===== src/rtl/fetch_ctrl.sv =====
// ---------------------------------------------------------------------------
// fetch_ctrl
//
// Fetch-stage sequencer. Owns the program counter and drives a single
// outstanding req/ack port to instruction memory. Produces the IF/ID load
// enable and flush, inserts ID/EX bubbles on load-use hazards, buffers an
// instruction that returns while the pipeline is stalled, and discards the
// stale response of a request abandoned by a branch/jump redirect.
//
// Parameters:
//   PC_WIDTH        program-counter / address width
//   INST_WIDTH      instruction width
//   REG_ADDR_WIDTH  register index width
//   RESET_PC        PC value loaded on reset
//
// Ports:
//   clk, reset                  clock, asynchronous active-high reset
//   imem_req/imem_addr          fetch request and address (address stable
//                               until imem_ack)
//   imem_ack/imem_rdata         memory response and fetched instruction
//   redirect/redirect_pc        taken branch / resolved jump and its target
//   ID_EX_mem_read, ID_EX_rd    load in ID/EX and its destination
//   IF_ID_rs1, IF_ID_rs2        sources of the instruction held in IF/ID
//   inst, pc, pc_next           instruction, its address, and address + 4
//   IF_ID_write, IF_flush       IF/ID load enable and flush
//   ID_EX_bubble                zero the ID/EX control word
//   perf_stall_cnt              load-use stall cycles
//   perf_flush_cnt              redirect cycles
//
// Build option:
//   FETCH_PERF_CNT_EN  when defined, the two perf outputs are live 32-bit
//                      wrapping counters; otherwise they are tied to zero.
// ---------------------------------------------------------------------------
module fetch_ctrl #(
    parameter int                  PC_WIDTH       = 32,
    parameter int                  INST_WIDTH     = 32,
    parameter int                  REG_ADDR_WIDTH = 5,
    parameter logic [PC_WIDTH-1:0] RESET_PC       = '0
) (
    input  logic                      clk,
    input  logic                      reset,
    output logic                      imem_req,
    output logic [PC_WIDTH-1:0]       imem_addr,
    input  logic                      imem_ack,
    input  logic [INST_WIDTH-1:0]     imem_rdata,
    input  logic                      redirect,
    input  logic [PC_WIDTH-1:0]       redirect_pc,
    input  logic                      ID_EX_mem_read,
    input  logic [REG_ADDR_WIDTH-1:0] ID_EX_rd,
    input  logic [REG_ADDR_WIDTH-1:0] IF_ID_rs1,
    input  logic [REG_ADDR_WIDTH-1:0] IF_ID_rs2,
    output logic [INST_WIDTH-1:0]     inst,
    output logic [PC_WIDTH-1:0]       pc,
    output logic [PC_WIDTH-1:0]       pc_next,
    output logic                      IF_ID_write,
    output logic                      IF_flush,
    output logic                      ID_EX_bubble,
    output logic [31:0]               perf_stall_cnt,
    output logic [31:0]               perf_flush_cnt
);

    typedef enum logic [1:0] {
        FETCH = 2'd0,
        HOLD  = 2'd1,
        DRAIN = 2'd2
    } state_t;

    localparam logic [PC_WIDTH-1:0] PC_STEP    = PC_WIDTH'(4);
    localparam logic [PC_WIDTH-1:0] ALIGN_MASK = ~PC_WIDTH'(3);

    state_t                  state, state_d;
    logic [PC_WIDTH-1:0]     pc_d;
    logic [PC_WIDTH-1:0]     drain_addr, drain_addr_d;
    logic [INST_WIDTH-1:0]   inst_buf, inst_buf_d;
    logic [PC_WIDTH-1:0]     redirect_target;
    logic                    stall;

    // Load-use hazard: a load to a non-zero register that the instruction in
    // IF/ID reads. x0 is hardwired, so a "load to x0" never creates a hazard.
    assign stall = ID_EX_mem_read && (ID_EX_rd != '0) &&
                   ((ID_EX_rd == IF_ID_rs1) || (ID_EX_rd == IF_ID_rs2));

    // Targets are word aligned; the low two bits of the target are ignored.
    assign redirect_target = redirect_pc & ALIGN_MASK;

    // A redirect always wins, so the bubble is suppressed when the flush
    // already kills the instruction in IF/ID.
    assign IF_flush     = redirect && !reset;
    assign ID_EX_bubble = stall && !redirect && !reset;

    assign pc_next   = pc + PC_STEP;
    assign imem_addr = (state == DRAIN) ? drain_addr : pc;
    assign inst      = (state == HOLD) ? inst_buf : imem_rdata;

    // State register plus PC, stall buffer and abandoned-request address.
    always_ff @(posedge clk or posedge reset) begin
        if (reset) begin
            state      <= FETCH;
            pc         <= RESET_PC;
            drain_addr <= RESET_PC;
            inst_buf   <= '0;
        end else begin
            state      <= state_d;
            pc         <= pc_d;
            drain_addr <= drain_addr_d;
            inst_buf   <= inst_buf_d;
        end
    end

    // Next-state and handshake outputs. In FETCH a redirect that coincides
    // with the ack simply drops that response; without the ack the request
    // is still in flight and must be drained before the new target is sent.
    always_comb begin
        state_d      = state;
        pc_d         = pc;
        drain_addr_d = drain_addr;
        inst_buf_d   = inst_buf;
        imem_req     = 1'b0;
        IF_ID_write  = 1'b0;

        case (state)
            FETCH: begin
                imem_req = 1'b1;
                if (redirect) begin
                    pc_d = redirect_target;
                    if (!imem_ack) begin
                        drain_addr_d = pc;
                        state_d      = DRAIN;
                    end
                end else if (imem_ack && !stall) begin
                    IF_ID_write = 1'b1;
                    pc_d        = pc_next;
                end else if (imem_ack) begin
                    inst_buf_d = imem_rdata;
                    state_d    = HOLD;
                end
            end
            HOLD: begin
                if (redirect) begin
                    pc_d    = redirect_target;
                    state_d = FETCH;
                end else if (!stall) begin
                    IF_ID_write = 1'b1;
                    pc_d        = pc_next;
                    state_d     = FETCH;
                end
            end
            DRAIN: begin
                imem_req = 1'b1;
                if (redirect) begin
                    pc_d = redirect_target;
                end
                if (imem_ack) begin
                    state_d = FETCH;
                end
            end
            default: begin
                state_d = FETCH;
            end
        endcase

        if (reset) begin
            imem_req    = 1'b0;
            IF_ID_write = 1'b0;
        end
    end

`ifdef FETCH_PERF_CNT_EN
    logic [31:0] stall_cnt_q;
    logic [31:0] flush_cnt_q;

    // Event counters; both wrap naturally at 2^32.
    always_ff @(posedge clk or posedge reset) begin
        if (reset) begin
            stall_cnt_q <= '0;
            flush_cnt_q <= '0;
        end else begin
            if (ID_EX_bubble) begin
                stall_cnt_q <= stall_cnt_q + 32'd1;
            end
            if (IF_flush) begin
                flush_cnt_q <= flush_cnt_q + 32'd1;
            end
        end
    end

    assign perf_stall_cnt = stall_cnt_q;
    assign perf_flush_cnt = flush_cnt_q;
`else
    assign perf_stall_cnt = '0;
    assign perf_flush_cnt = '0;
`endif

endmodule


===== config.mk =====
export PLATFORM = asap7
export DESIGN_NAME = fetch_ctrl
export DESIGN_NICKNAME = d
export VERILOG_FILES = /design/src/rtl/fetch_ctrl.sv
export SDC_FILE = /design/constraint.sdc
export NUM_CORES = 1
export LEC_CHECK = 0
export BUFFER_PORTS_ARGS = -buffer_cell BUFx2_ASAP7_75t_R
export CAP_MARGIN = 10
export CELL_PAD_IN_SITES_DETAIL_PLACEMENT = 1
export CELL_PAD_IN_SITES_GLOBAL_PLACEMENT = 1
export CORE_MARGIN = 0.5
export CORE_UTILIZATION = 39
export CORNER = WC
export DETAILED_ROUTE_END_ITERATION = 7
export PLACE_DENSITY = 0.92
export RECOVER_POWER = 100
export SLEW_MARGIN = 30
export SYNTH_ARGS = -nofsm -noshare
export SYNTH_HDL_FRONTEND = slang
export SYNTH_SLANG_ARGS = --single-unit
export TNS_END_PERCENT = 100

===== constraint.sdc =====
# times in ps, capacitances in fF
create_clock -name clk -period 1160 [get_ports clk]
set_clock_uncertainty 5 [all_clocks]
set_input_delay 232 -clock clk [delete_from_list [all_inputs] [get_ports clk]]
set_output_delay 232 -clock clk [all_outputs]
set_load 2 [all_outputs]

==> results of run 1 <==
[kinds of logic after synthesis]
family	after synthesis	synth area share (%)
AO/OA/AOI/OAI	211	23.64
other	2	0.09387
XOR/XNOR	34	5.867
AND/OR/NAND/NOR	217	20.93
buffers and inverters	157	11.23
flip-flops	94	38.24
[power groups by stage]
stage | Clock [mW] | Sequential (mW) | Combinational (mW)
4_1_cts | 0.0439 | 0.102 | 0.102
5_1_grt | 0.0459 | 0.103 | 0.107
3_3_place_gp | 0 | 0.103 | 0.0996
2_1_floorplan | 0 | 0.102 | 0.0775
6_report | 0.0432 | 0.102 | 0.102
3_5_place_dp | 0 | 0.104 | 0.102
[how the worst max path moves through the flow]
stage                   endpoint  depth (start not counted)  slack [ps]
CTS                  pc_next[21]                          6         285
finish               IF_ID_write                          4         199
detailed placement  ID_EX_bubble                          7         394
floorplan            IF_ID_write                          2          79
global placement          pc[16]                          8         364
global route         IF_ID_write                          4         165
[placed cells by master, fill, tap and decap left out, drive strengths merged, types with 2 or more instances in the layout]
cell / count
BUF: 236
OA21: 112
NAND2: 100
DFFASRHQN: 94
TIEHI: 94
TIELO: 70
AO21: 59
INV: 47
NOR2: 44
XNOR2: 23
OR3: 17
AND2: 16
OR2: 15
XOR2: 11
OR4: 11
AOI21: 8
AO22: 8
AOI22: 7
OR5: 5
OAI22: 4
OA211: 4
AND3: 4
OAI21: 3
NOR3: 2
AO211: 2
AND5: 2
AO32: 2
[routing by layer]
metal	vias to the layer above	global-route usage [%]
M1	2699	-
M2	3890	21.63
M3	483	19.09
M4	167	3.887
M5	0	2.848
M6	0	0
M7	-	0
[worst max-delay path: stages]
cell	delay (ps)
BUFx2	25
INVx1	281
AND5x1	139
BUFx2	39
[flip-flops by register name, summed over array words and instances, names as in the netlist]
signal      count
state           2
drain_addr     30
pc             30
inst_buf       32
[cell type report]
| cell class | count | area [um2] | share of cell area (%) |
|---|---|---|---|
| Multi-Input combinational cell | 462 | 47.02 | 41.44 |
| Sequential cell | 94 | 35.63 | 31.40 |
| Timing Repair Buffer | 226 | 16.88 | 14.88 |
| Tie cell | 164 | 7.173 | 6.321 |
| Tap cell | 114 | 3.324 | 2.929 |
| Inverter | 41 | 1.793 | 1.580 |
| Clock buffer | 10 | 1.094 | 0.9636 |
| Clock inverter | 6 | 0.5540 | 0.4882 |
[per-stage QoR]
step                hold WS (ps)  power [mW]
floorplan                  79.66      0.1794
global placement           83.37      0.2030
detailed placement         85.11      0.2056
CTS                        84.44      0.2480
global route               88.89      0.2558
finish                     83.82      0.2468
[synthesized netlist by cell type]
master       instances  area, um2
BUFx6f               2     0.2916
AO22x1               7     0.9185
OR4x1               11      1.123
XNOR2x1              1     0.1750
OA21x2             112      11.43
AND2x2              16      1.400
XOR2x2              11      1.764
NAND2x1            100      8.748
AO211x2              2     0.4666
BUFx4f               1     0.1166
BUFx2              111      8.092
OA22x2               1     0.1458
TIELOx1              1    0.04374
XNOR2x2             22      3.528
AND3x1               4     0.3499
DFFASRHQNx1         94      35.63
NOR2x1              44      3.849
OR5x1                5     0.5832
BUFx3                2     0.1750
NOR3x1               2     0.3208
AO32x1               2     0.2333
TIEHIx1              1    0.04374
AO21x1              59      5.161
OR3x1               17      1.487
INVx1               41      1.793
AND5x1               2     0.2333
OR2x2               15      1.312
AOI211x1             1     0.1750
OA211x2              4     0.4666
AO22x2               1     0.1458
OAI21x1              3     0.3499
AOI22x1              7      1.021
AOI21x1              8     0.9331
OAI22x1              4     0.5832
AND4x1               1     0.1021
==> summary.txt, run 1 <==
Finish
  – Antenna diodes: 0
  – Fin util: 47.91%
  – Non-Filler Instances: 1117
  – Share of cells above drive strength 1: a little over two fifths
  – Nets: between 1k and 1.5k
  – Area Growth Syn to Fin: 21.76%
  – Final-layout fill cell count: 1665
  – Final non-filler cell area: 113.5 um2

Critical path
  – Worst Setup Start Kind: input pin
  – Crit end category: output pin
  – CP Class: in -> out
  – Worst EP arrival: 724 ps
  – CP startpoint: reset
  – Worst R2R Start: state[0]
  – FF-to-FF setup slack: 586 ps
  – Req. time, crit path: 923 ps
  – Worst Reg-to-Reg Cells: 4
  – Reg-to-reg endpoint: inst_buf[26]
  – Critical Path Fanout Max: 50

Pwr
  – Clk pwr share: between 10% and 20%
  – Sequential power share: 41.3%
  – Sw power: 0.09052 mW
  – Peak supply drop: 0.0005862 V
  – Internal: 0.1552 mW
  – Combinational share of power: 41.2%
  – Leak: 1070 nW
  – Net Sw Frac: 36.68%
  – Power Density: ~2200 nW/um2

Routing
  – M3 wire len: 1.026 mm
  – Antenna-violating nets left: 0
  – Number of remaining DRC errors: 0
  – Vias/cell: 6.481
  – M4 wire len: 247 um
  – First DRT Iteration DRCs: between 100 and 150
  – Routed WL per cell: 1.954 um
  – DR vias: 7239
  – Highest metal used: M5
  – Initial DRT Pass Iterations: 3
  – WL M2: about 790 um
  – Post-Route WL: around 2.2 mm

Die
  – # rows: 57
  – Initial Util: 39.35%
  – DIE AREA: 270.9 um2
  – I/O pin count: 280
  – CORE AREA: 236.9 um2
  – Die width: 16.46 um
  – Die Ht: 16.46 um

Global routing
  – GRT Total Usage: 9.642%
  – Pin count of the biggest net entering global routing: between 60 and 70
  – Global route overflow: 0
  – Vias in the first global route: 6967
  – First-pass GRT wire length: 3.366 mm

Hold path
  – Hold EP: pc[25]
  – Hold path start: pc[25]
  – Hold Path Class: reg -> reg
  – Hold depth: 1

Run status
  – Failing checks: slew limit
  – Status: complete, but fails checks

Placed design
  – Placed inst area: roughly 110 um2
  – Setup WS pre-CTS: 394.5 ps
  – Post-DP HPWL: 1.668 mm
  – Final GP Congestion: 0.5401
  – Placed insts: 1097
  – Buffers on Ports: 207

Logic synthesis
  – YS warnings: 1
  – Synth Area per Inst: around 0.13 um2
  – Synthesized instance count: 715
  – Flop and latch count out of synthesis: 94
  – Yosys cell types: 35
  – Synth Cell Area: 93.20 um2
  – Sequential-to-total area share from yosys stat: 38.24%

STA
  – RSZ-0062 raised after global routing: false
  – Setup TNS: 0 ps
  – Period utilisation layout: 82.82%
  – PnR worst setup slack: 199.3 ps
  – Slew @ Worst Pin: roughly 650 ps
  – Minimum clock period: 960.7 ps
  – Relative slew slack: -104.3%
  – Slew Viols, Final: 116
  – Final hold vios: 0
  – Fmax: roughly 1000 MHz
  – Final setup fails: 0

Clocking
  – Worst-path clk slew: 47 ps
  – # H-tree levels: 3
  – Post-CTS Hold Buffers: 0
  – Max clock buf depth: 2
  – Post-CTS Setup Bufs: 0
  – Post-CTS sizing: 0
  – Num CTS Buffers: 9
  – CTS tree: built
  – Clock Sinks: 94
  – Clock latency on the worst-skew pair: 99 ps
  – Clock root buffer: BUFx4

Job
  – MaxCap Viol Count: 0
Note: power is estimated with default switching activity, not from simulation.
==> run 2, diff against run 1 <==
==> constraint.sdc (replaced) <==
# times in ps, capacitances in fF
create_clock -name clk -period 900 [get_ports clk]
set_clock_uncertainty 5 [all_clocks]
set_input_delay 180 -clock clk [delete_from_list [all_inputs] [get_ports clk]]
set_output_delay 180 -clock clk [all_outputs]
set_load 2 [all_outputs]
==> summary.txt, run 2 (same netlist as run 1, synthesis figures left out) <==
Routing
  – Post-Route WL: 2.213 mm (was 2.183 mm)
  – Number of remaining DRC errors: 0 (unchanged)
  – M3 wire len: 1.059 mm (was 1.026 mm)
  – M4 wire len: 243 um (was 247 um)
  – Routed WL per cell: 1.983 um (was 1.954 um)
  – DR vias: 7196 (was 7239)
  – First DRT Iteration DRCs: 130 (was 115)
  – Highest metal used: M5 (unchanged)
  – Initial DRT Pass Iterations: 4 (was 3)
  – Vias/cell: 6.448 (was 6.481)
  – WL M2: 797 um (was 794 um)
  – Antenna-violating nets left: 0 (unchanged)

Placed design
  – Post-DP HPWL: 1.693 mm (was 1.668 mm)
  – Buffers on Ports: 207 (unchanged)
  – Setup WS pre-CTS: 190.8 ps (was 394.5 ps)
  – Placed insts: 1096 (was 1097)
  – Placed inst area: 111.6 um2 (was 112.1 um2)
  – Final GP Congestion: 0.5358 (was 0.5401)

Critical path
  – Worst path cell trace: OR4x1, OR4x1, OR3x1, NOR2x1, XNOR2x2, BUFx2 (was BUFx2, INVx1, AND5x1, BUFx2)
  – Most used cell, CP: OR4x1 (was BUFx2)
  – Worst EP arrival: 644 ps (was 724 ps)
  – Slowest CP cell: DFFASRHQNx1 (was INVx1)
  – Req. time, crit path: 715 ps (was 923 ps)
  – Worst R2R Start: pc[2] (was state[0])
  – Worst Setup EP: pc_next[21] (was IF_ID_write)
  – Crit end category: output pin (unchanged)
  – Max stage delay on crit path: 128 ps (was 281 ps)
  – CP startpoint: pc[2] (was reset)
  – Reg-to-reg endpoint: pc[16] (was inst_buf[26])
  – CP Class: reg -> out (was in -> out)
  – Worst Reg-to-Reg Cells: 6 (was 4)
  – FF-to-FF setup slack: 322 ps (was 586 ps)
  – Worst Setup Start Kind: register (was input pin)
  – Critical Path Fanout Max: 9 (was 50)

Die
  – CORE AREA: 236.9 um2 (unchanged)
  – Initial Util: 39.35% (unchanged)
  – Die Ht: 16.46 um (unchanged)
  – Die width: 16.46 um (unchanged)
  – DIE AREA: 270.9 um2 (unchanged)
  – # rows: 57 (unchanged)
  – I/O pin count: 280 (unchanged)

Job
  – MaxCap Viol Count: 0 (unchanged)

Clocking
  – Post-CTS Setup Bufs: 0 (unchanged)
  – Post-CTS Hold Buffers: 0 (unchanged)
  – Post-CTS sizing: 0 (unchanged)
  – Clock Sinks: 94 (unchanged)
  – Clock latency on the worst-skew pair: 98 ps (was 99 ps)
  – Worst-path clk slew: 45 ps (was 47 ps)
  – CTS tree: built (unchanged)
  – Clock root buffer: BUFx4 (unchanged)
  – Max clock buf depth: 2 (unchanged)
  – # H-tree levels: 3 (unchanged)
  – Num CTS Buffers: 9 (unchanged)

Pwr
  – Leak: 1080 nW (was 1070 nW)
  – Peak supply drop: 0.0007916 V (was 0.0005862 V)
  – Power Density: 2843 nW/um2 (was 2175 nW/um2)

STA
  – Relative slew slack: -33.74% (was -104.3%)
  – Period utilisation layout: 92.09%
  – Fmax: 1207 MHz
  – Setup TNS: 0 ps (unchanged)
  – Slew @ Worst Pin: 428.0 ps (was 653.6 ps)
  – Final hold vios: 0 (unchanged)
  – RSZ-0062 raised after global routing: false (unchanged)
  – Final setup fails: 0 (unchanged)
  – Minimum clock period: 828.8 ps
  – Slew Viols, Final: 65 (was 116)
  – PnR worst setup slack: 71.17 ps (was 199.3 ps)

Finish
  – Commonest non-fill, non-tap cell in the layout: BUFx2 (unchanged)
  – Share of cells above drive strength 1: 42.51% (was 42.57%)
  – Final-layout fill cell count: 1726 (was 1665)
  – Area Growth Syn to Fin: 22.51% (was 21.76%)
  – Top reg by flops: inst_buf (unchanged)
  – Multi-input logic area: 47.01 um2 (was 47.02 um2)
  – Nets: 1081 (was 1082)
  – Most frequent cells in the layout: BUFx2, OA21x2, NAND2x1 (unchanged)
  – FF+latch area: 35.63 um2 (unchanged)
  – Non-Filler Instances: 1116 (was 1117)
  – Top flop regs: inst_buf: 32 flops, drain_addr: 30 flops, pc: 30 flops (unchanged)
  – Final non-filler cell area: 114.2 um2 (was 113.5 um2)
  – Antenna diodes: 0 (unchanged)
  – Max reg flops: 32 (unchanged)

Global routing
  – Vias in the first global route: 6920 (was 6967)
  – GRT Total Usage: 9.673% (was 9.642%)
  – First-pass GRT wire length: 3.356 mm (was 3.366 mm)
  – Global route overflow: 0 (unchanged)
  – Pin count of the biggest net entering global routing: 65 (unchanged)

Hold path
  – Hold Path Class: reg -> reg (unchanged)

Run status
  – Status: complete, but fails checks (unchanged)
  – Failing checks: slew limit (unchanged)
-- run 2: changes by cell type in the layout (fill, tap and decap cells not counted), moves of 2 or more --
cell	delta
BUFx2	-5
BUFx6f	+3
CKINVDCx5p33	+2
INVx5	-2
-- run 2: layout make-up --
type / instances / area share [%]
clock buffers: 12 / 1.341
clock inverters: 4 / 0.7023
tie cells: 164 / 6.283
repair buffers: 225 / 14.77
well taps: 114 / 2.912
inverters: 41 / 1.609
multi-input cells: 462 / 41.17
flip-flops and latches: 94 / 31.21
-- run 2: worst min-delay path by stage --
stage          startpoint      to  depth (start not counted)
6_report           pc[25]  pc[25]                          1
3_3_place_gp       pc[25]  pc[25]                          1
4_1_cts            pc[25]  pc[25]                          1
2_1_floorplan      pc[25]  pc[25]                          1
3_5_place_dp       pc[25]  pc[25]                          1
5_1_grt            pc[25]  pc[25]                          1
-- run 2: per-layer routing --
| layer | vias to the layer above | track usage, % |
|---|---|---|
| M7 | - | 0 |
| M6 | 0 | 0 |
| M5 | 0 | 3.062 |
| M4 | 172 | 3.858 |
| M3 | 460 | 19.31 |
| M2 | 3867 | 21.35 |
| M1 | 2697 | - |
-- run 2: where the power goes --
part	leakage (nW)	internal, mW	switching (mW)
sequential	255	0.113	0.0184
clock	33.8	0.0273	0.0351
combinational	792	0.0671	0.0631
total	1080	0.207	0.117
-- run 2: critical path, delay by kind of cell (launching register included) --
family,cells,cell delay [ps]
buffers and inverters,1,34
and+or+nand+nor,4,320
DFF,1,128
xor gates and xnor gates,1,61
-- run 2: stage by stage --
stage | utilization, % | hold WS (ps) | power (mW)
floorplan | - | 79.66 | 0.2305
global placement | 46.88 | 84.08 | 0.2618
detailed placement | 47.12 | 83.37 | 0.2645
CTS | 48.10 | 82.82 | 0.3261
global route | 48.21 | 88.28 | 0.3368
finish | 48.21 | 82.07 | 0.3247
